This run uses the ASAP7 PDK with modified .lib files. The gates' delay, capacitance and power values were changed, so the results differ from those of the original ASAP7. The other PDK files (.lef, .gds, wire RC) are unchanged.

[src/rtl/fp_pkg.sv]
// fp_pkg: shared widths and FSM encoding for the sequential single-precision adder.
package fp_pkg;
    localparam int EXP_W   = 8;
    localparam int MAN_W   = 23;
    localparam int EXP_MAX = 255;
    localparam int SUM_W   = MAN_W + 2;
    typedef enum logic [2:0] {IDLE, ALIGN, ADD, NORM, DONE} state_t;
endpackage

[src/rtl/fp_align_shift.sv]
// fp_align_shift: one-cycle right barrel shift of a 24-bit mantissa; shifts of 24 or more yield zero.
module fp_align_shift
    import fp_pkg::*;
(
    input  logic [MAN_W:0]   mant,
    input  logic [EXP_W-1:0] amt,
    output logic [MAN_W:0]   shifted
);
    assign shifted = (amt > EXP_W'(MAN_W)) ? '0 : mant >> amt;
endmodule

[src/rtl/fp_add_seq.sv]
// fp_add_seq: multi-cycle IEEE-754 single adder (truncating, no denormals, no NaN/Inf handling).
// NORM shifts left one bit per cycle, so latency grows with cancellation depth.
module fp_add_seq
    import fp_pkg::*;
(
    input  logic        clk,
    input  logic        reset,
    input  logic        start,
    input  logic [31:0] a,
    input  logic [31:0] b,
    output logic        busy,
    output logic        done,
    output logic [31:0] result,
    output logic        ovf
);
    state_t             state;
    logic [31:0]        op_a, op_b;
    logic [EXP_W-1:0]   ea, eb, big_e, small_e, exp_r;
    logic [MAN_W:0]     ma, mb, big_m, small_m, shifted, m_big, m_small;
    logic [SUM_W-1:0]   sum;
    logic               a_big, sign_r, sign_eq;

    // exp=0 operands are zero: no hidden one
    assign ea      = op_a[30:23];
    assign eb      = op_b[30:23];
    assign ma      = (ea == '0) ? '0 : {1'b1, op_a[22:0]};
    assign mb      = (eb == '0) ? '0 : {1'b1, op_b[22:0]};
    assign a_big   = {ea, ma} >= {eb, mb};
    assign big_e   = a_big ? ea : eb;
    assign small_e = a_big ? eb : ea;
    assign big_m   = a_big ? ma : mb;
    assign small_m = a_big ? mb : ma;
    assign busy    = (state != IDLE);

    fp_align_shift u_shift (
        .mant    (small_m),
        .amt     (big_e - small_e),
        .shifted (shifted)
    );

    always_ff @(posedge clk or negedge reset) begin
        if (!reset) begin
            state   <= IDLE;
            op_a    <= '0;
            op_b    <= '0;
            m_big   <= '0;
            m_small <= '0;
            exp_r   <= '0;
            sign_r  <= 1'b0;
            sign_eq <= 1'b0;
            sum     <= '0;
            result  <= '0;
            ovf     <= 1'b0;
            done    <= 1'b0;
        end else begin
            done <= 1'b0;
            case (state)
                IDLE: if (start) begin
                    op_a  <= a;
                    op_b  <= b;
                    state <= ALIGN;
                end
                ALIGN: begin
                    m_big   <= big_m;
                    m_small <= shifted;
                    exp_r   <= big_e;
                    sign_r  <= a_big ? op_a[31] : op_b[31];
                    sign_eq <= (op_a[31] == op_b[31]);
                    state   <= ADD;
                end
                ADD: begin
                    sum   <= sign_eq ? {1'b0, m_big} + {1'b0, m_small} : {1'b0, m_big} - {1'b0, m_small};
                    state <= NORM;
                end
                NORM: begin
                    if (sum == '0) begin
                        {result, ovf} <= {32'h0, 1'b0};
                        done          <= 1'b1;
                        state         <= DONE;
                    end else if (sum[MAN_W+1]) begin
                        {result, ovf} <= (exp_r >= EXP_W'(EXP_MAX - 1)) ? {sign_r, 8'hFF, 23'h0, 1'b1}
                                                                        : {sign_r, exp_r + 8'd1, sum[MAN_W:1], 1'b0};
                        done          <= 1'b1;
                        state         <= DONE;
                    end else if (sum[MAN_W]) begin
                        {result, ovf} <= (exp_r == EXP_W'(EXP_MAX)) ? {sign_r, 8'hFF, 23'h0, 1'b1}
                                                                    : {sign_r, exp_r, sum[MAN_W-1:0], 1'b0};
                        done          <= 1'b1;
                        state         <= DONE;
                    end else if (exp_r <= 8'd1) begin
                        {result, ovf} <= {32'h0, 1'b0};
                        done          <= 1'b1;
                        state         <= DONE;
                    end else begin
                        sum   <= sum << 1;
                        exp_r <= exp_r - 8'd1;
                    end
                end
                DONE:    state <= IDLE;
                default: state <= IDLE;
            endcase
        end
    end
endmodule

[config.mk]
export PLATFORM = asap7
export DESIGN_NAME = fp_add_seq
export DESIGN_NICKNAME = d
export VERILOG_FILES = /design/src/rtl/fp_pkg.sv /design/src/rtl/fp_align_shift.sv /design/src/rtl/fp_add_seq.sv
export SDC_FILE = /design/constraint.sdc
export NUM_CORES = 1
export LEC_CHECK = 0
export BC_NLDM_LIB_FILES = /design/modified/asap7sc7p5t_AO_RVT_FF_nldm_211120.lib /design/modified/asap7sc7p5t_INVBUF_RVT_FF_nldm_220122.lib /design/modified/asap7sc7p5t_OA_RVT_FF_nldm_211120.lib /design/modified/asap7sc7p5t_SIMPLE_RVT_FF_nldm_211120.lib /design/modified/asap7sc7p5t_SEQ_RVT_FF_nldm_220123.lib
export BUFFER_PORTS_ARGS = -buffer_cell BUFx4_ASAP7_75t_R
export CELL_PAD_IN_SITES_DETAIL_PLACEMENT = 1
export CELL_PAD_IN_SITES_GLOBAL_PLACEMENT = 1
export CORE_ASPECT_RATIO = 0.75
export CORE_MARGIN = 1.5
export CORE_UTILIZATION = 50
export CORNER = BC
export DETAILED_ROUTE_END_ITERATION = 16
export PLACE_DENSITY_LB_ADDON = 0.12
export SKIP_LAST_GASP = 1
export SLEW_MARGIN = 40
export SYNTH_ARGS = -nofsm -noshare
export SYNTH_HDL_FRONTEND = slang
export SYNTH_SLANG_ARGS = --single-unit
[constraint.sdc]
# times in ps, capacitances in fF
create_clock -name clk -period 450 [get_ports clk]
set_input_delay 22.5 -clock clk [delete_from_list [all_inputs] [get_ports clk]]
set_output_delay 22.5 -clock clk [all_outputs]
set_load 0.5 [all_outputs]
[asap7_excerpts/config.mk]
# From asap7/config.mk (excerpt)
# The design's config.mk overrides what is set with ?=.
export DONT_USE_CELLS          = *x1p*_ASAP7* *xp*_ASAP7*
export DONT_USE_CELLS          += SDF* ICG*
export MIN_ROUTING_LAYER       ?= M2
export MIN_CLK_ROUTING_LAYER   ?= M4
export MAX_ROUTING_LAYER       ?= M7
[asap7_excerpts/tech.lef]
# From asap7/lef/asap7_tech_1x_201209.lef (excerpt)
LAYER M2
  TYPE ROUTING ;
  DIRECTION HORIZONTAL ;
  WIDTH 0.018 ;
  PITCH 0.045 0.036 ;
END M2
LAYER M3
  TYPE ROUTING ;
  DIRECTION VERTICAL ;
  PITCH 0.036 ;
  WIDTH 0.018 ;
END M3
LAYER M4
  TYPE ROUTING ;
  DIRECTION HORIZONTAL ;
  PITCH 0.048 ;
  WIDTH 0.024 ;
END M4
LAYER M5
  TYPE ROUTING ;
  DIRECTION VERTICAL ;
  PITCH 0.048 ;
  WIDTH 0.024 ;
END M5
LAYER M6
  TYPE ROUTING ;
  DIRECTION HORIZONTAL ;
  PITCH 0.064 ;
  WIDTH 0.032 ;
END M6
LAYER M7
  TYPE ROUTING ;
  DIRECTION VERTICAL ;
  PITCH 0.064 ;
  WIDTH 0.032 ;
  TYPE ROUTING ;
  DIRECTION VERTICAL ;
END M7
# From asap7/lef/asap7sc7p5t_28_R_1x_220121a.lef (excerpt)
SITE asap7sc7p5t
  CLASS CORE ;
  SIZE 0.054 BY 0.270 ;
END asap7sc7p5t
[asap7_excerpts/setRC.tcl]
# From asap7/setRC.tcl (excerpt)
# kohm/um and fF/um, for estimates until the routed wires are extracted.
set_layer_rc -layer M2 -resistance 4.62311E-02 -capacitance 1.84542E-01
set_layer_rc -layer M3 -resistance 3.63251E-02 -capacitance 1.53955E-01
set_layer_rc -layer M4 -resistance 2.03083E-02 -capacitance 1.89434E-01
set_layer_rc -layer M5 -resistance 1.93005E-02 -capacitance 1.71593E-01
set_layer_rc -layer M6 -resistance 1.18619E-02 -capacitance 1.76146E-01
set_layer_rc -layer M7 -resistance 1.25311E-02 -capacitance 1.47030E-01
set_wire_rc -signal -resistance 3.23151E-02 -capacitance 1.73323E-01
set_wire_rc -clock -resistance 5.13971E-02 -capacitance 1.44549E-01
[asap7_excerpts/modified/cells.lib]
/* modified .lib: these are not the original PDK's values */
/* An excerpt, not the whole library; the values are the modified ones that the flow read. Cells:
   for some kinds of gate, the type with the most instances after synthesis of the first run. Some
   cells of the worst setup path after synthesis of the first run are included. Delay tables are
   given for some arcs of that path, cut to the rows and columns near its slews and loads. Of an
   arc's conditions, only those that set its delay on the path are kept. The other tables are
   samples, cut to their first index points. All files have the units and conditions of the first.
   Everything else is left out. */
/* /design/modified/asap7sc7p5t_AO_RVT_FF_nldm_211120.lib (modified) */
library (asap7sc7p5t_AO_RVT_FF_nldm_211120) {
  delay_model : table_lookup;
  capacitive_load_unit (1,ff);
  leakage_power_unit : "1pW";
  time_unit : "1ps";
  voltage_unit : "1V";
  input_threshold_pct_fall : 50;
  input_threshold_pct_rise : 50;
  nom_voltage : 0.77;
  output_threshold_pct_fall : 50;
  output_threshold_pct_rise : 50;
  slew_lower_threshold_pct_fall : 10;
  slew_lower_threshold_pct_rise : 10;
  slew_upper_threshold_pct_fall : 90;
  slew_upper_threshold_pct_rise : 90;
  lu_table_template (delay_template_7x7_x1) {
    variable_1 : input_net_transition;
    variable_2 : total_output_net_capacitance;
  }
  power_lut_template (power_template_7x7_x1) {
    variable_1 : input_transition_time;
    variable_2 : total_output_net_capacitance;
  }
  cell (AO21x1_ASAP7_75t_R) {
    area : 0.08748;
    leakage_power () {
      value : 138.606;
    }
    pin (Y) {
      direction : output;
      function : "(A1 * A2) + (B)";
      internal_power () {
        related_pin : "B";
        when : "(!A1 * !A2)";
        rise_power (power_template_7x7_x1) {
          index_1 ("5, 10");
          index_2 ("0.72, 1.44");
          values ( \
            "0.0984048, 0.103034", \
            "0.0936798, 0.0974892" \
          );
        }
      }
    }
    pin (A1) {
      direction : input;
      capacitance : 0.527007;
      rise_capacitance : 0.527007;
      fall_capacitance : 0.519857;
    }
    pin (A2) {
      direction : input;
      capacitance : 0.539047;
      rise_capacitance : 0.539047;
      fall_capacitance : 0.538901;
    }
    pin (B) {
      direction : input;
      capacitance : 0.539294;
      rise_capacitance : 0.532795;
      fall_capacitance : 0.539294;
    }
  }
  cell (AO221x1_ASAP7_75t_R) {
    area : 0.1458;
    pin (Y) {
      direction : output;
      function : "(A1 * A2) + (B1 * B2) + (C)";
      timing () {
        related_pin : "A1";
        timing_sense : positive_unate;
        timing_type : combinational;
        when : "(A2 * !B1 * !B2 * !C)";
        cell_rise (delay_template_7x7_x1) {
          index_1 ("5, 10");
          index_2 ("0.72, 1.44");
          values ( \
            "16.3142, 18.4079", \
            "17.4111, 19.5076" \
          );
        }
      }
    }
    pin (A1) {
      direction : input;
      capacitance : 0.445738;
      rise_capacitance : 0.439348;
      fall_capacitance : 0.445738;
    }
    pin (A2) {
      direction : input;
      capacitance : 0.41668;
      rise_capacitance : 0.414263;
      fall_capacitance : 0.41668;
    }
    pin (B1) {
      direction : input;
      capacitance : 0.48487;
      rise_capacitance : 0.484858;
      fall_capacitance : 0.48487;
    }
    pin (B2) {
      direction : input;
      capacitance : 0.456948;
      rise_capacitance : 0.456948;
      fall_capacitance : 0.452634;
    }
    pin (C) {
      direction : input;
      capacitance : 0.45425;
      rise_capacitance : 0.447685;
      fall_capacitance : 0.45425;
    }
  }
}
/* /design/modified/asap7sc7p5t_INVBUF_RVT_FF_nldm_220122.lib (modified) */
library (asap7sc7p5t_INVBUF_RVT_FF_nldm_211120) {
  lu_table_template (delay_template_7x7_x1) {
    variable_1 : input_net_transition;
    variable_2 : total_output_net_capacitance;
  }
  cell (BUFx2_ASAP7_75t_R) {
    area : 0.0729;
    leakage_power () {
      value : 222.665;
    }
    pin (Y) {
      direction : output;
      function : "A";
      timing () {
        related_pin : "A";
        timing_sense : positive_unate;
        timing_type : combinational;
        cell_rise (delay_template_7x7_x1) {
          index_1 ("5, 10, 20");
          index_2 ("1.44, 2.88");
          values ( \
            "8.46978, 9.99623", \
            "9.4875, 11.0101", \
            "11.2911, 12.8041" \
          );
        }
      }
    }
    pin (A) {
      direction : input;
      capacitance : 0.600124;
      rise_capacitance : 0.600124;
      fall_capacitance : 0.599774;
    }
  }
  cell (INVx1_ASAP7_75t_R) {
    area : 0.04374;
    leakage_power () {
      value : 83.8236;
    }
    pin (Y) {
      direction : output;
      function : "!A";
      timing () {
        related_pin : "A";
        timing_sense : negative_unate;
        timing_type : combinational;
        cell_rise (delay_template_7x7_x1) {
          index_1 ("10, 20, 40, 80");
          index_2 ("0.72, 1.44, 2.88");
          values ( \
            "4.82754, 6.40386, 9.18939", \
            "6.34103, 8.43486, 11.7342", \
            "8.4553, 11.2319, 15.6517", \
            "11.3646, 15.1768, 21.0685" \
          );
        }
      }
    }
    pin (A) {
      direction : input;
      capacitance : 0.786273;
      rise_capacitance : 0.78623;
      fall_capacitance : 0.786273;
    }
  }
}
/* /design/modified/asap7sc7p5t_OA_RVT_FF_nldm_211120.lib (modified) */
library (asap7sc7p5t_OA_RVT_FF_nldm_211120) {
  lu_table_template (delay_template_7x7_x1) {
    variable_1 : input_net_transition;
    variable_2 : total_output_net_capacitance;
  }
  power_lut_template (power_template_7x7_x1) {
    variable_1 : input_transition_time;
    variable_2 : total_output_net_capacitance;
  }
  cell (OA211x2_ASAP7_75t_R) {
    area : 0.11664;
    leakage_power () {
      value : 296.649;
    }
    pin (Y) {
      direction : output;
      function : "(A1 * B * C) + (A2 * B * C)";
      internal_power () {
        related_pin : "C";
        when : "(!A1 * A2 * B)";
        rise_power (power_template_7x7_x1) {
          index_1 ("5, 10");
          index_2 ("1.44, 2.88");
          values ( \
            "0.217684, 0.223375", \
            "0.215665, 0.221163" \
          );
        }
      }
    }
    pin (A1) {
      direction : input;
      capacitance : 0.454579;
      rise_capacitance : 0.450777;
      fall_capacitance : 0.454579;
    }
    pin (A2) {
      direction : input;
      capacitance : 0.479152;
      rise_capacitance : 0.478856;
      fall_capacitance : 0.479152;
    }
    pin (B) {
      direction : input;
      capacitance : 0.367094;
      rise_capacitance : 0.367094;
      fall_capacitance : 0.361444;
    }
    pin (C) {
      direction : input;
      capacitance : 0.375699;
      rise_capacitance : 0.375699;
      fall_capacitance : 0.368879;
    }
  }
  cell (OAI22x1_ASAP7_75t_R) {
    area : 0.1458;
    pin (Y) {
      direction : output;
      function : "(!A1 * !A2) + (!B1 * !B2)";
      timing () {
        related_pin : "B1";
        timing_sense : negative_unate;
        timing_type : combinational;
        when : "(A1 * A2 * !B2)";
        cell_rise (delay_template_7x7_x1) {
          index_1 ("5, 10");
          index_2 ("1.44, 2.88");
          values ( \
            "8.43019, 11.2856", \
            "9.34256, 12.2127" \
          );
        }
      }
    }
    pin (A1) {
      direction : input;
      capacitance : 1.00602;
      rise_capacitance : 0.992284;
      fall_capacitance : 1.00602;
    }
    pin (A2) {
      direction : input;
      capacitance : 1.12156;
      rise_capacitance : 1.12156;
      fall_capacitance : 1.12075;
    }
    pin (B1) {
      direction : input;
      capacitance : 0.927688;
      rise_capacitance : 0.926528;
      fall_capacitance : 0.927688;
    }
    pin (B2) {
      direction : input;
      capacitance : 1.04938;
      rise_capacitance : 1.04938;
      fall_capacitance : 1.03556;
    }
  }
}
/* /design/modified/asap7sc7p5t_SIMPLE_RVT_FF_nldm_211120.lib (modified) */
library (asap7sc7p5t_SIMPLE_RVT_FF_nldm_250407) {
  lu_table_template (delay_template_7x7) {
    variable_1 : input_net_transition;
    variable_2 : total_output_net_capacitance;
  }
  cell (AND2x2_ASAP7_75t_R) {
    area : 0.08748;
    cell_leakage_power : 217.507;
    leakage_power () {
      value : 217.507;
    }
    pin (Y) {
      direction : output;
      function : "(A * B)";
      timing () {
        related_pin : "B";
        timing_sense : positive_unate;
        timing_type : combinational;
        cell_rise (delay_template_7x7) {
          index_1 ("10, 20, 40, 80");
          index_2 ("1.44, 2.88, 5.76");
          values ( \
            "11.8455, 13.6958, 16.9012", \
            "13.8188, 15.6682, 18.8886", \
            "16.428, 18.3148, 21.5727", \
            "19.8224, 21.7437, 25.0261" \
          );
        }
      }
    }
    pin (A) {
      direction : input;
      capacitance : 0.627735;
      rise_capacitance : 0.627735;
      fall_capacitance : 0.615202;
    }
    pin (B) {
      direction : input;
      capacitance : 0.640482;
      rise_capacitance : 0.639514;
      fall_capacitance : 0.640482;
    }
  }
  cell (FAx1_ASAP7_75t_R) {
    area : 0.20412;
    pin (CON) {
      direction : output;
      function : "(!A * !B) + (!A * !CI) + (!B * !CI)";
      timing () {
        related_pin : "CI";
        timing_sense : negative_unate;
        timing_type : combinational;
        when : "(!A * B)";
        cell_rise (delay_template_7x7) {
          index_1 ("5, 10, 20");
          index_2 ("0.72, 1.44, 2.88");
          values ( \
            "11.1841, 14.4063, 20.6904", \
            "12.3672, 15.6102, 21.9395", \
            "14.925, 18.1535, 24.4893" \
          );
        }
      }
    }
    pin (SN) {
      direction : output;
      function : "(A * B * !CI) + (A * !B * CI) + (!A * B * CI) + (!A * !B * !CI)";
    }
    pin (A) {
      direction : input;
      capacitance : 2.32934;
      rise_capacitance : 2.32934;
      fall_capacitance : 2.3272;
    }
    pin (B) {
      direction : input;
      capacitance : 2.55586;
      rise_capacitance : 2.55213;
      fall_capacitance : 2.55586;
    }
    pin (CI) {
      direction : input;
      capacitance : 1.88247;
      rise_capacitance : 1.87991;
      fall_capacitance : 1.88247;
    }
  }
  cell (MAJx2_ASAP7_75t_R) {
    area : 0.13122;
    cell_leakage_power : 346.843;
    leakage_power () {
      value : 346.843;
    }
    pin (Y) {
      direction : output;
      function : "(A * B) + (A * C) + (B * C)";
    }
    pin (A) {
      direction : input;
      capacitance : 0.752501;
      rise_capacitance : 0.752501;
      fall_capacitance : 0.752153;
    }
    pin (B) {
      direction : input;
      capacitance : 1.4258;
      rise_capacitance : 1.4132;
      fall_capacitance : 1.4258;
    }
    pin (C) {
      direction : input;
      capacitance : 1.22785;
      rise_capacitance : 1.22494;
      fall_capacitance : 1.22785;
    }
  }
  cell (NAND2x1_ASAP7_75t_R) {
    area : 0.08748;
    cell_leakage_power : 131.441;
    leakage_power () {
      value : 131.441;
    }
    pin (Y) {
      direction : output;
      function : "(!A) + (!B)";
      timing () {
        related_pin : "A";
        timing_sense : negative_unate;
        timing_type : combinational;
        cell_rise (delay_template_7x7) {
          index_1 ("5, 10");
          index_2 ("0.72, 1.44, 2.88");
          values ( \
            "6.1264, 7.70819, 10.7829", \
            "7.42124, 9.01248, 12.1082" \
          );
        }
      }
    }
    pin (A) {
      direction : input;
      capacitance : 0.863184;
      rise_capacitance : 0.863184;
      fall_capacitance : 0.836248;
    }
    pin (B) {
      direction : input;
      capacitance : 0.86444;
      rise_capacitance : 0.863152;
      fall_capacitance : 0.86444;
    }
  }
  cell (NOR2x1_ASAP7_75t_R) {
    area : 0.08748;
    cell_leakage_power : 66.5157;
    leakage_power () {
      value : 66.5157;
    }
    pin (Y) {
      direction : output;
      function : "(!A * !B)";
      timing () {
        related_pin : "A";
        timing_sense : negative_unate;
        timing_type : combinational;
        cell_rise (delay_template_7x7) {
          index_1 ("5, 10");
          index_2 ("0.72, 1.44");
          values ( \
            "6.52121, 8.33682", \
            "7.69256, 9.56612" \
          );
        }
      }
    }
    pin (A) {
      direction : input;
      capacitance : 0.91513;
      rise_capacitance : 0.88431;
      fall_capacitance : 0.91513;
    }
    pin (B) {
      direction : input;
      capacitance : 0.92752;
      rise_capacitance : 0.92752;
      fall_capacitance : 0.925873;
    }
  }
  cell (OR3x1_ASAP7_75t_R) {
    area : 0.08748;
    cell_leakage_power : 153.622;
    leakage_power () {
      value : 153.622;
    }
    pin (Y) {
      direction : output;
      function : "(A) + (B) + (C)";
      timing () {
        related_pin : "A";
        timing_sense : positive_unate;
        timing_type : combinational;
        cell_rise (delay_template_7x7) {
          index_1 ("5, 10");
          index_2 ("0.72, 1.44");
          values ( \
            "6.49059, 7.84297", \
            "7.40493, 8.75901" \
          );
        }
      }
    }
    pin (A) {
      direction : input;
      capacitance : 0.516419;
      rise_capacitance : 0.516419;
      fall_capacitance : 0.515449;
    }
    pin (B) {
      direction : input;
      capacitance : 0.484418;
      rise_capacitance : 0.475153;
      fall_capacitance : 0.484418;
    }
    pin (C) {
      direction : input;
      capacitance : 0.510552;
      rise_capacitance : 0.500199;
      fall_capacitance : 0.510552;
    }
  }
  cell (TIEHIx1_ASAP7_75t_R) {
    area : 0.04374;
    cell_leakage_power : 1.73834;
    leakage_power () {
      value : 1.73834;
    }
    pin (H) {
      direction : output;
      function : "1";
    }
  }
  cell (XNOR2x2_ASAP7_75t_R) {
    area : 0.16038;
    cell_leakage_power : 418.329;
    leakage_power () {
      value : 418.329;
    }
    pin (Y) {
      direction : output;
      function : "(A * B) + (!A * !B)";
    }
    pin (A) {
      direction : input;
      capacitance : 0.963194;
      rise_capacitance : 0.957489;
      fall_capacitance : 0.963194;
    }
    pin (B) {
      direction : input;
      capacitance : 0.902763;
      rise_capacitance : 0.902763;
      fall_capacitance : 0.817213;
    }
  }
  cell (XOR2x2_ASAP7_75t_R) {
    area : 0.16038;
    pin (Y) {
      direction : output;
      function : "(A * !B) + (!A * B)";
      timing () {
        related_pin : "B";
        timing_sense : non_unate;
        timing_type : combinational;
        cell_rise (delay_template_7x7) {
          index_1 ("5, 10");
          index_2 ("1.44, 2.88");
          values ( \
            "22.806, 25.3195", \
            "24.3764, 26.8971" \
          );
        }
      }
    }
    pin (A) {
      direction : input;
      capacitance : 0.886285;
      rise_capacitance : 0.81766;
      fall_capacitance : 0.886285;
    }
    pin (B) {
      direction : input;
      capacitance : 0.962749;
      rise_capacitance : 0.962749;
      fall_capacitance : 0.956928;
    }
  }
}
/* /design/modified/asap7sc7p5t_SEQ_RVT_FF_nldm_220123.lib (modified) */
library (asap7sc7p5t_SEQ_RVT_FF_nldm_220123) {
  lu_table_template (delay_template_7x7) {
    variable_1 : input_net_transition;
    variable_2 : total_output_net_capacitance;
  }
  power_lut_template (passive_power_template_7x1) {
    variable_1 : input_transition_time;
  }
  cell (DFFASRHQNx1_ASAP7_75t_R) {
    area : 0.37908;
    leakage_power () {
      value : 362.275;
    }
    pin (QN) {
      direction : output;
      function : "IQN";
      timing () {
        related_pin : "CLK";
        timing_sense : non_unate;
        timing_type : rising_edge;
        cell_fall (delay_template_7x7) {
          index_1 ("5, 10");
          index_2 ("2.88, 5.76, 11.52");
          values ( \
            "41.1458, 49.6231, 63.2946", \
            "42.4992, 50.9739, 64.6449" \
          );
        }
      }
    }
    pin (CLK) {
      direction : input;
      capacitance : 0.392459;
      rise_capacitance : 0.392459;
      fall_capacitance : 0.392307;
      internal_power () {
        when : "(!D * !RESETN * !SETN * !QN)";
        rise_power (passive_power_template_7x1) {
          index_1 ("5, 10, 20");
          values ( \
            "0.25422, 0.250542, 0.246979" \
          );
        }
      }
    }
    pin (D) {
      direction : input;
      capacitance : 0.486275;
      rise_capacitance : 0.486275;
      fall_capacitance : 0.483999;
    }
    pin (RESETN) {
      direction : input;
      capacitance : 0.626269;
      rise_capacitance : 0.626269;
      fall_capacitance : 0.624236;
    }
    pin (SETN) {
      direction : input;
      capacitance : 0.908279;
      rise_capacitance : 0.906446;
      fall_capacitance : 0.908279;
    }
    ff (IQN,IQNN) {
      clear : "!SETN";
      clocked_on : "CLK";
      next_state : "!D";
      preset : "!RESETN";
    }
  }
}
Results with the modified .lib:
### Cells and area after synthesis of the first run, for the excerpt's cell types

Instances and area
* AO21x1: number 201, area 17.583 µm²
* DFFASRHQNx1: number 184, area 69.751 µm²
* INVx1: number 125, area 5.468 µm²
* NOR2x1: number 112, area 9.798 µm²
* OA211x2: number 111, area 12.947 µm²
* BUFx2: number 104, area 7.582 µm²
* NAND2x1: number 97, area 8.486 µm²
* AND2x2: number 71, area 6.211 µm²
* OR3x1: number 64, area 5.599 µm²
* XNOR2x2: number 56, area 8.981 µm²
* XOR2x2: number 21, area 3.368 µm²
* AO221x1: number 18, area 2.624 µm²
* MAJx2: number 18, area 2.362 µm²
* OAI22x1: number 8, area 1.166 µm²
* FAx1: number 1, area 0.204 µm²
* TIEHIx1: number 1, area 0.044 µm²
* types not in the excerpt (28): number 406, area 46.510 µm²
* total: number 1598, area 208.684 µm²

### Slew, load and delay along the worst setup path after synthesis of the first run

Ideal clock, no wire load.

* path kind: reg-to-reg
* launch clock arrival: 0.0 ps

Arc by arc
* DFFASRHQNx1: pins CLK -> QN, edge in and out rise -> fall, slew at the input 0.0 ps, load capacitance 4.56 fF, arc delay 44.7 ps
* INVx1: pins A -> Y, edge in and out fall -> rise, slew at the input 30.6 ps, load capacitance 1.27 fF, arc delay 9.3 ps
* AND2x2: pins B -> Y, edge in and out rise -> rise, slew at the input 11.2 ps, load capacitance 0.90 fF, arc delay 11.4 ps
* XNOR2x2: pins B -> Y, edge in and out rise -> fall, slew at the input 5.3 ps, load capacitance 3.11 fF, arc delay 26.5 ps
* FAx1: pins CI -> CON, edge in and out fall -> rise, slew at the input 12.4 ps, load capacitance 2.05 fF, arc delay 18.9 ps
* AND2x2: pins B -> Y, edge in and out rise -> rise, slew at the input 33.8 ps, load capacitance 0.97 fF, arc delay 15.0 ps
* OA31x2: pins A3 -> Y, edge in and out rise -> rise, slew at the input 5.8 ps, load capacitance 1.22 fF, arc delay 14.0 ps
* MAJx2: pins C -> Y, edge in and out rise -> rise, slew at the input 7.1 ps, load capacitance 2.18 fF, arc delay 15.7 ps
* MAJx2: pins C -> Y, edge in and out rise -> rise, slew at the input 9.7 ps, load capacitance 2.51 fF, arc delay 16.7 ps
* OAI22x1: pins B1 -> Y, edge in and out rise -> fall, slew at the input 10.6 ps, load capacitance 1.31 fF, arc delay 7.5 ps
* AO211x2: pins C -> Y, edge in and out fall -> fall, slew at the input 9.7 ps, load capacitance 2.03 fF, arc delay 15.1 ps
* OA211x2: pins B -> Y, edge in and out fall -> fall, slew at the input 7.5 ps, load capacitance 0.93 fF, arc delay 19.5 ps
* OAI22x1: pins B1 -> Y, edge in and out fall -> rise, slew at the input 7.7 ps, load capacitance 1.69 fF, arc delay 9.4 ps
* AO31x2: pins A3 -> Y, edge in and out rise -> rise, slew at the input 14.9 ps, load capacitance 1.83 fF, arc delay 14.7 ps
* AO221x1: pins A1 -> Y, edge in and out rise -> rise, slew at the input 8.9 ps, load capacitance 0.72 fF, arc delay 17.2 ps
* AND3x1: pins C -> Y, edge in and out rise -> rise, slew at the input 8.0 ps, load capacitance 2.18 fF, arc delay 16.6 ps
* MAJx2: pins C -> Y, edge in and out rise -> rise, slew at the input 12.9 ps, load capacitance 1.90 fF, arc delay 16.3 ps
* MAJx2: pins C -> Y, edge in and out rise -> rise, slew at the input 9.3 ps, load capacitance 1.44 fF, arc delay 15.0 ps
* OA222x2: pins C2 -> Y, edge in and out rise -> rise, slew at the input 7.9 ps, load capacitance 0.96 fF, arc delay 19.8 ps
* XOR2x2: pins B -> Y, edge in and out rise -> rise, slew at the input 7.5 ps, load capacitance 0.54 fF, arc delay 22.0 ps
* OA21x2: pins A2 -> Y, edge in and out rise -> rise, slew at the input 6.2 ps, load capacitance 0.49 fF, arc delay 10.7 ps

* data arrival time: 356.1 ps
* required time: 437.2 ps
* setup slack: 81.2 ps

Results with the modified .lib:
==> results of run 1 <==
==> final timing paths <==
check                                          to  slack, ps  cells past startpoint
max                        m_small[8]$_DFFE_PN0P_         13                     18
min                          op_b[22]$_DFFE_PN0P_         -2                      4
max reg2reg                m_small[8]$_DFFE_PN0P_         13                     18
min reg2reg                result[23]$_DFFE_PN0P_         32                      1
max in group asynchronous    op_b[26]$_DFFE_PN0P_        370                      4
min in group asynchronous    op_b[12]$_DFFE_PN0P_          1                      3
==> synth_stat cells (6+ instances only) <==
cell and count:
AND2x2 71, AND3x1 56, AND4x1 17, AND5x1 9, AO21x1 201, AO221x1 18, AO31x2 6, AO32x1 24
AOI21x1 90, AOI22x1 7, BUFx2 104, BUFx3 8, DFFASRHQNx1 184, INVx1 125, MAJx2 18, NAND2x1 97
NOR2x1 112, NOR3x1 9, OA211x2 111, OA21x2 60, OA22x2 7, OAI21x1 29, OAI22x1 8, OR2x2 39
OR3x1 64, OR4x1 10, XNOR2x2 56, XOR2x2 21
==> per-stage QoR <==
| stage | utilization | instances | hold WS, ps | instance area (sq um) | setup slack (ps) |
|---|---|---|---|---|---|
| floorplan | - | 1781 | 7.63 | 217 | 81.2 |
| detailed placement | 0.542 | 1918 | 31.7 | 224 | 39.5 |
| CTS | 0.582 | 2078 | 0.617 | 240 | 25.7 |
| global route | 0.591 | 2125 | -0.429 | 244 | 5.21 |
| finish | 0.591 | 2125 | -1.90 | 244 | 12.9 |
| global placement | 0.542 | 1918 | 31.5 | 224 | 47.1 |
==> repair_timing <==
item,4_1_cts,5_1_grt
endpoints found under the hold margin,65,54
hold buffers,129,44
setup buffers,0,0
==> critical path: cells and delay by family (launching register included) <==
kind / cells / cell delay, ps
AOI/OAI and AO/OA: 12 / 228
and+or+nand+nor: 5 / 105
DFF: 1 / 49
buffers and inverters: 1 / 18
==> layer usage <==
layer / track usage / vias to the layer above
M1: - / 6228
M2: 0.302 / 9996
M3: 0.243 / 1273
M4: 0.0377 / 141
M5: 0.0192 / 4
M6: 0 / 0
M7: 0 / -
==> cell type report <==
class / count / share of cell area
Clock inverter: 8 / 0.00215
Inverter: 125 / 0.0224
Tie cell: 184 / 0.0330
Timing Repair Buffer: 296 / 0.104
Sequential cell: 184 / 0.286
Tap cell: 130 / 0.0155
Clock buffer: 23 / 0.0255
Multi-Input combinational cell: 1175 / 0.512
==> registers in the layout (all words and copies together), names as in the netlist <==
| register | cells |
|---|---|
| done | 1 |
| exp_r | 8 |
| m_big | 24 |
| m_small | 24 |
| op_a | 32 |
| op_b | 32 |
| ovf | 1 |
| result | 32 |
| sign_eq | 1 |
| sign_r | 1 |
| state | 3 |
| sum | 25 |
==> cell families (layout without fill, tap and decap cells) <==
logic type,after synthesis,count (layout),share of synthesized area
AOI/OAI and AO/OA,585,585,0.311
xor gates and xnor gates,79,79,0.0609
adders and majority gates,19,19,0.0123
buffers and inverters,238,452,0.0664
DFF,184,184,0.334
other,1,184,0.000210
and+or+nand+nor,492,492,0.215
==> out/qor.yml, run 1 <==
clock_network:
  cts_tree: "built"
  clockRootBuffer: "BUFx8"
  clk_path_buf_depth: 2
  clkSlewWorstSetupHoldPaths_ps: 9
  htreeDepth: 4
  cts_resized: 0
  numCtsBuffers: 17
  clkLatencyLatePin_ps: 54
  clock-sinks: 184
synth:
  ys_seq_area_frac: 0.334
  synthArstFlopShare: 1.00
  syn_inst: 1598
  synth_area_leader_cell: "DFFASRHQNx1"
  synth_cell_types: 44
  synth_area_sq_um: 209
  yosysTopAreaCellShare: 0.334
  ys.flop_type: "DFFASRHQNx1"
  synth_area_per_cell_sq_um: 0.131
  ys_warn_count: 1
  synthTopCellsByArea: "DFFASRHQNx1 33%, AO21x1 8.4%, OA211x2 6.2%"
  synth-seq-cells: 184
die:
  rows: 65
  coreArea_sq_um: 413
  initial_utilization: 0.505
  die_h_um: 20.7
  ioPinCount: 102
  die_area_sq_um: 550
  die_width_um: 26.6
global_route:
  grt_usage: 0.124
  grt_max_degree: 127
  grt_pass1_wl_um: 8750
  grt_pass1_vias: 15500
  overflow: 0
drt:
  wirelength_um: 6040
  routedWlPerCell_um: 2.84
  routed.top_layer: "M6"
  drt-pass1-iter-count: 6
  avgViaCountPerCell: 8.30
  final_antenna_net_count: 0
  wl_m3_um: 2980
  drtIter0Drc: 598
  drc: 0
  dr_wl_m4_um: 693
  routed-via-count: 17600
  wl_m2_um: 2250
setup_path:
  critPathMaxStageDelay_ps: 49
  cpMaxStageDelayCell: "DFFASRHQNx1"
  crit_chain: "AND4x1 > AND2x2 > NOR2x1 > OA21x2 > NOR3x1 > OA211x2 > OA211x2 > OAI21x1 > BUFx3 > AO21x1 > OA211x2 > OA21x2 > NOR3x1 > OA21x2 > OA211x2 > OA22x2 > OA211x2 > AO221x1"
  critPathKind: "reg -> reg"
  crit_arrival_ps: 467
  critPathCaptureType: "flop"
  crit_path_frequent_cell: "OA211x2"
  required_ps: 480
  path_max_fanout: 25
  cp-start-kind: "flop"
  r2r-start: "op_b[30]$_DFFE_PN0P_"
  startpoint: "op_b[30]$_DFFE_PN0P_"
timing:
  rsz0062_at_grt: "no"
  fin_crit_sh: 0.971
  skew_ps: 20.7
  timing.slew.headroom: 0.506
  clock.fmax_ghz: 2.29
  setup_viol: 0
  min_period_ps: 437
  fin_tns_setup_ps: 0
  finalMaxSlewViolations: 0
  worst_pin_slew_ps: 158
  whs_ps: -1.90
  hold_viol: 2
placement:
  place_congestion: 0.572
  dp_hpwl_um: 4060
  port_buffers: 101
final_layout:
  layout_commonest_cell: "AO21x1"
  num-nets-final: 2051
  area_growth_pct: 17.0
  layout_common_cells: "201 x AO21x1, 184 x DFFASRHQNx1, 184 x TIEHIx1"
  fillers: 3058
  num_antenna_cells: 0
  regArea_sq_um: 69.8
  multi_input_area_sq_um: 125
  drive_above_1_share: 0.367
worst_hold_path:
  hp-class: "in -> reg"
  hold_start: "b[22]"
run_status:
  violations: "negative hold slack"
  status: "finished with violations"
job:
  maxCapViolCount: 0
Power of run 1 is left out: the tool's default activity adds up to more than one toggle a clock period on the data nets, which glitch-free logic cannot reach.
==> inputs of run 2 (changes only) <==
- GPL_TIMING_DRIVEN: unset -> 0
Results with the modified .lib:
==> run 2 against run 1 <==
Against the previous run: the flow now finishes without violations; clock skew decreased by 5.7 ps; register-to-register slack improved by 30 ps; flip-flop and latch count unchanged; cell count increased by 2.4%; critical path type unchanged; largest cell class unchanged.
==> out/qor.yml, run 2 (synthesis results as in run 1) <==
run_status:
  status: "complete, no violations"  # was finished with violations
die:
  rows: 65  # unchanged
  die_width_um: 26.6  # unchanged
  initial_utilization: 0.505  # unchanged
  die_area_sq_um: 550  # unchanged
  coreArea_sq_um: 413  # unchanged
  die_h_um: 20.7  # unchanged
  ioPinCount: 102  # unchanged
setup_path:
  path_max_fanout: 10  # was 25
  required_ps: 483  # was 480 ps
  crit_arrival_ps: 441  # was 467 ps
  r2r_slack_ps: 43  # was 13 ps
  cpMaxStageDelayCell: "DFFASRHQNx1"  # unchanged
  critPathKind: "reg -> reg"  # unchanged
  crit_chain: "AND4x1 > BUFx2 > NAND2x1 > BUFx3 > AO21x1 > AO21x1 > AO221x1 > NAND2x1 > AO22x1 > OAI21x1 > NAND2x1 > BUFx3 > OAI21x1 > OA211x2 > OR3x1 > OA21x2 > OA211x2 > OA22x2 > OA211x2 > AO32x1 > BUFx2"  # was AND4x1 > AND2x2 > NOR2x1 > OA21x2 > NOR3x1 > OA211x2 > OA211x2 > OAI21x1 > BUFx3 > AO21x1 > OA211x2 > OA21x2 > NOR3x1 > OA21x2 > OA211x2 > OA22x2 > OA211x2 > AO221x1
  critPathCaptureType: "flop"  # unchanged
  critPathMaxStageDelay_ps: 52  # was 49 ps
  cp-start-kind: "flop"  # unchanged
final_layout:
  multi_input_area_sq_um: 125  # unchanged
  fillers: 3125  # was 3058
  area_growth_pct: 18.5  # was 17.0%
  regArea_sq_um: 69.8  # unchanged
  layout_commonest_cell: "BUFx2"  # was AO21x1
  num_antenna_cells: 0  # unchanged
  num-nets-final: 2102  # was 2051
  top_regs: "op_a: 32 flops, op_b: 32 flops, result: 32 flops"  # unchanged
  drive_above_1_share: 0.383  # was 0.367
  layout_common_cells: "237 x BUFx2, 201 x AO21x1, 184 x DFFASRHQNx1, 184 x TIEHIx1, 128 x INVx1"  # was 201 x AO21x1, 184 x DFFASRHQNx1, 184 x TIEHIx1
timing:
  min_period_ps: 407  # was 437 ps
  setup_viol: 0  # unchanged
  skew_ps: 15.0  # was 20.7 ps
  timing.slew.headroom: 0.485  # was 0.506
  worst_pin_slew_ps: 165  # was 158 ps
  finalMaxSlewViolations: 0  # unchanged
  fin_tns_setup_ps: 0  # unchanged
  rsz0062_at_grt: "no"  # unchanged
  hold_viol: 0  # was 2
  clock.fmax_ghz: 2.45  # was 2.29 GHz
  fin_crit_sh: 0.905  # was 0.971
drt:
  wirelength_um: 6160  # was 6040 um
  drtIter0Drc: 517  # was 598
  routedWlPerCell_um: 2.83  # was 2.84 um
  final_antenna_net_count: 0  # unchanged
  avgViaCountPerCell: 8.29  # was 8.30
  routed-via-count: 18000  # was 17600
  drc: 0  # unchanged
  drt-pass1-iter-count: 4  # was 6
global_route:
  grt_pass1_vias: 16100  # was 15500
  overflow: 0  # unchanged
  grt_max_degree: 74  # was 127
  grt_usage: 0.134  # was 0.124
  grt_pass1_wl_um: 9330  # was 8750 um
clock_network:
  clockRootBuffer: "BUFx8"  # unchanged
  clock-sinks: 184  # unchanged
  clkSlewWorstSetupHoldPaths_ps: 8  # was 9 ps
  htreeDepth: 4  # unchanged
  cts_resized: 0  # unchanged
  clk_path_buf_depth: 2  # unchanged
  cts_setup_buffers: 0  # unchanged
  cts_tree: "built"  # unchanged
  clkLatencyLatePin_ps: 49  # was 54 ps
  numCtsBuffers: 17  # unchanged
placement:
  place_congestion: 0.614  # was 0.572
  port_buffers: 101  # unchanged
  dp_hpwl_um: 4490  # was 4060 um
worst_hold_path:
  hp-class: "in -> reg"  # unchanged
job:
  maxCapViolCount: 0  # unchanged
## run 2: changes by cell type in the layout (fill, tap and decap cells not counted)
cell | before | now
BUFx10 | 1 | 0
BUFx12 | 1 | 0
BUFx16f | 17 | 18
BUFx2 | 175 | 237
BUFx24 | 1 | 0
BUFx3 | 18 | 8
BUFx6f | 1 | 0
INVx2 | 1 | 3
INVx3 | 2 | 1
INVx4 | 1 | 2
## run 2: worst paths after layout
kind	startpoint	end	cells after the start
hold reg to reg	result[23]$_DFFE_PN0P_	result[23]$_DFFE_PN0P_	1
setup / recovery	op_b[26]$_DFFE_PN0P_	m_small[16]$_DFFE_PN0P_	21
min in group asynchronous	reset	m_small[15]$_DFFE_PN0P_	4
setup reg to reg	op_b[26]$_DFFE_PN0P_	m_small[16]$_DFFE_PN0P_	21
max in group asynchronous	reset	op_a[25]$_DFFE_PN0P_	5
hold / removal	b[7]	op_b[7]$_DFFE_PN0P_	4
## run 2: timing repair
item,4_1_cts,5_1_grt
endpoints found under the hold margin,108,0
hold buffers,131,0
setup endpoints to repair,0,0
## run 2: worst max-delay path, delay by kind of cell (launching register included)
family | cells | cell delay (ps)
buf+inv | 4 | 55
simple gates | 5 | 73
flops | 1 | 52
compound gates | 12 | 202
## run 2: final cells by class
class                      instances  share of cell area
multi-input combinational       1175               0.506
sequential                       184               0.282
timing repair buffer             234              0.0829
buffer                           113              0.0340
tie                              184              0.0325
clock buffer                      21              0.0230
inverter                         125              0.0221
tap                              130              0.0153
clock inverter                    10             0.00265
## run 2: layer usage
layer / up-vias / global-route usage / routed length (um)
M7: - / 0 / 0
M6: 0 / 0 / 1
M5: 2 / 0.0224 / 118
M4: 132 / 0.0408 / 759
M3: 1352 / 0.265 / 2970
M2: 10200 / 0.326 / 2310
M1: 6329 / - / -
## run 2: per-stage QoR
step	util	cell area (sq um)	cells	setup WS, ps	hold slack, ps
finish	0.599	247	2176	42.6	0.0819
detailed placement	0.560	231	2014	53.4	24.4
floorplan	-	217	1781	81.2	7.63
global route	0.599	247	2176	39.5	1.31
CTS	0.599	247	2176	53.3	0.325
global placement	0.559	231	2012	59.2	31.4
Power of run 2 is left out for the same reason.
==> inputs of run 3 (changes only) <==
- SYNTH_HIERARCHICAL: unset -> 1
- SYNTH_MINIMUM_KEEP_SIZE: unset -> 0
- clock period: 450 -> 460 ps (I/O delays scaled with it)
Results with the modified .lib:
==> run 3 against run 2 <==
Against the previous run: via count grew 2.3%; sequential share of layout area shrank 1.3 points; die area grew 4.4%; clock skew shrank 7.9 ps; register-to-register slack lost 27 ps; fmax shrank 8.3%; largest cell class unchanged; critical endpoint is now m_small[0]$_DFFE_PN0P_; highest routed layer unchanged.
==> out/qor.yml, run 3 <==
drt:
  drtIter0Drc: 385  # was 517
  final_antenna_net_count: 0  # unchanged
  drc: 0  # unchanged
  drt-pass1-iter-count: 5  # was 4
  wl_m3_um: 3120  # was 2970 um
  wl_m2_um: 2380  # was 2310 um
  wirelength_um: 6220  # was 6160 um
  routedWlPerCell_um: 2.78  # was 2.83 um
  routed-via-count: 18400  # was 18000
  dr_wl_m4_um: 606  # was 759 um
  avgViaCountPerCell: 8.25  # was 8.29
timing:
  whs_ps: 1.99  # was 0.0819 ps
  worst_pin_slew_ps: 121  # was 165 ps
  hold_viol: 0  # unchanged
  final.setup.worst_slack_ps: 15.9  # was 42.6 ps
  fin_crit_sh: 0.966  # was 0.905
  fin_tns_setup_ps: 0  # unchanged
  skew_ps: 7.04  # was 15.0 ps
  finalMaxSlewViolations: 0  # unchanged
  rsz0062_at_grt: "no"  # unchanged
  setup_viol: 0  # unchanged
  timing.slew.headroom: 0.621  # was 0.485
  min_period_ps: 444  # was 407 ps
  clock.fmax_ghz: 2.25  # was 2.45 GHz
final_layout:
  num-nets-final: 2160  # was 2102
  fin_cells: 2236  # was 2176
  top_regs: "op_a: 32 flops, op_b: 32 flops, result: 32 flops"  # unchanged
  drive_above_1_share: 0.367  # was 0.383
  area_growth_pct: 18.3  # was 18.5%
  num_antenna_cells: 0  # unchanged
  layout_common_cells: "236 x BUFx2, 194 x AO21x1, 184 x DFFASRHQNx1, 184 x TIEHIx1, 110 x NOR2x1"  # was 237 x BUFx2, 201 x AO21x1, 184 x DFFASRHQNx1, 184 x TIEHIx1, 128 x INVx1
  fillers: 3184  # was 3125
  layout_commonest_cell: "BUFx2"  # unchanged
synth:
  yosysTopAreaCellShare: 0.318  # was 0.334
  yosys-top-cells-count: "194 x AO21x1, 184 x DFFASRHQNx1, 110 x NOR2x1"  # was 201 x AO21x1, 184 x DFFASRHQNx1, 125 x INVx1
  syn_inst: 1653  # was 1598
  synth.most_common_cell: "AO21x1"  # unchanged
  synth_cell_types: 52  # was 44
  synth-seq-cells: 184  # unchanged
  ys.flop_type: "DFFASRHQNx1"  # unchanged
  synth_area_per_cell_sq_um: 0.133  # was 0.131 sq um
  synthTopCellsByArea: "DFFASRHQNx1 32%, AO21x1 7.7%, AOI21x1 5.3%"  # was DFFASRHQNx1 33%, AO21x1 8.4%, OA211x2 6.2%
  synthArstFlopShare: 1.00  # unchanged
  synth_area_leader_cell: "DFFASRHQNx1"  # unchanged
  ys_seq_area_frac: 0.318  # was 0.334
  ys_warn_count: 33  # was 1
  synth_area_sq_um: 219  # was 209 sq um
die:
  die_width_um: 27.2  # was 26.6 um
  ioPinCount: 102  # unchanged
  coreArea_sq_um: 430  # was 413 sq um
  initial_utilization: 0.510  # was 0.505
  rows: 66  # was 65
  die_area_sq_um: 574  # was 550 sq um
  die_h_um: 21.1  # was 20.7 um
clock_network:
  cts_resized: 0  # unchanged
  cts_setup_buffers: 0  # unchanged
  clk_path_buf_depth: 2  # unchanged
  clock-sinks: 184  # unchanged
  clkSlewWorstSetupHoldPaths_ps: 9  # was 8 ps
  numCtsBuffers: 17  # unchanged
  clkLatencyLatePin_ps: 44  # was 49 ps
  cts_tree: "built"  # unchanged
  clockRootBuffer: "BUFx8"  # unchanged
  htreeDepth: 4  # unchanged
setup_path:
  r2r-start: "op_a[27]$_DFFE_PN0P_"  # was op_b[26]$_DFFE_PN0P_
  r2r_slack_ps: 16  # was 43 ps
  required_ps: 494  # was 483 ps
  crit_end: "m_small[0]$_DFFE_PN0P_"  # was m_small[16]$_DFFE_PN0P_
  startpoint: "op_a[27]$_DFFE_PN0P_"  # was op_b[26]$_DFFE_PN0P_
  crit_arrival_ps: 478  # was 441 ps
  path_max_fanout: 10  # unchanged
  critPathCaptureType: "flop"  # unchanged
  r2r_end: "m_small[0]$_DFFE_PN0P_"  # was m_small[16]$_DFFE_PN0P_
  r2r_cells: 21  # unchanged
  critPathKind: "reg -> reg"  # unchanged
  cp-start-kind: "flop"  # unchanged
global_route:
  grt_pass1_vias: 16700  # was 16100
  overflow: 0  # unchanged
  grt_max_degree: 81  # was 74
  grt_pass1_wl_um: 9460  # was 9330 um
  grt_usage: 0.129  # was 0.134
placement:
  dp_hpwl_um: 4570  # was 4490 um
  place_congestion: 0.597  # was 0.614
  place_inst: 2071  # was 2014
  port_buffers: 101  # unchanged
  place_ws_ps: 35.1  # was 53.4 ps
job:
  maxCapViolCount: 0  # unchanged
worst_hold_path:
  hp-class: "in -> reg"  # unchanged
run_status:
  status: "complete, no violations"  # unchanged
-- run 3: cell types whose count changed after synthesis, moves of 7 or more --
cell	previous run	this run
AO32x1	24	17
INVx1	125	107
OAI21x1	29	37
AND2x2	71	80
OA211x2	111	79
AND4x1	17	32
AO21x1	201	194
OA31x2	1	8
OA21x2	60	51
OR3x1	64	87
AO22x1	4	20
AOI21x1	90	100
AO221x1	18	30
-- run 3: cells by family after synthesis --
kind of cell / synth area share
other: 0.000200
buffers and inverters: 0.0652
DFF: 0.318
xor gates and xnor gates: 0.0650
and+or+nand+nor: 0.222
adders and majority gates: 0.0138
AOI/OAI and AO/OA: 0.315
-- run 3: per-stage QoR --
| step | cell area, sq um | util |
|---|---|---|
| global placement | 241 | 0.561 |
| finish | 259 | 0.603 |
| CTS | 259 | 0.603 |
| detailed placement | 242 | 0.563 |
| floorplan | 227 | - |
| global route | 259 | 0.603 |
-- run 3: timing repair --
action,CTS,global route
endpoints found under the setup margin,0,0
hold buffers,133,0
hold endpoints to repair,109,0
-- run 3: worst min-delay path by stage --
stage / from / end / slack, ps / depth (start not counted)
finish: start / state[0]$_DFFE_PN0P_ / 2 / 3
global route: start / state[0]$_DFFE_PN0P_ / 1 / 3
CTS: start / state[0]$_DFFE_PN0P_ / 1 / 3
detailed placement: reset / op_a[28]$_DFFE_PN0P_ / 25 / 1
global placement: result[24]$_DFFE_PN0P_ / result[24]$_DFFE_PN0P_ / 32 / 1
floorplan: reset / done$_DFF_PN0_ / 8 / 0
-- run 3: routing by layer --
metal | share of wire | track usage
M2 | 0.38 | 0.311
M3 | 0.50 | 0.264
M4 | 0.097 | 0.0324
M5 | 0.017 | 0.0184
M6 | 0.00016 | 0
M7 | 0 | 0
-- run 3: area by class of cell --
class                      instances  area, sq um  area share
multi-input combinational       1238          135       0.521
sequential                       184         69.8       0.269
tie                              184         8.05      0.0310
clock buffer                      23         6.93      0.0267
inverter                         109         4.81      0.0186
clock inverter                     9        0.598     0.00231
tap                              132         3.85      0.0148
timing repair buffer             236         20.6      0.0796
buffer                           121         9.48      0.0366
-- run 3: critical path, stage by stage (launching register included) --
cell and delay, ps:
DFFASRHQNx1 54, AND4x1 29, BUFx3 16, AOI21x1 16
AO22x1 22, OR5x1 20, OA211x2 20, AO211x2 17
AND3x1 18, AND3x1 13, OR4x1 18, AOI21x1 12
AO32x1 18, XOR2x1 19, NOR2x2 15, AND2x2 16
BUFx2 13, AO221x1 24, AO33x2 26, OA21x2 13
AND2x2 10, AO21x1 12
Power of run 3 is left out for the same reason.
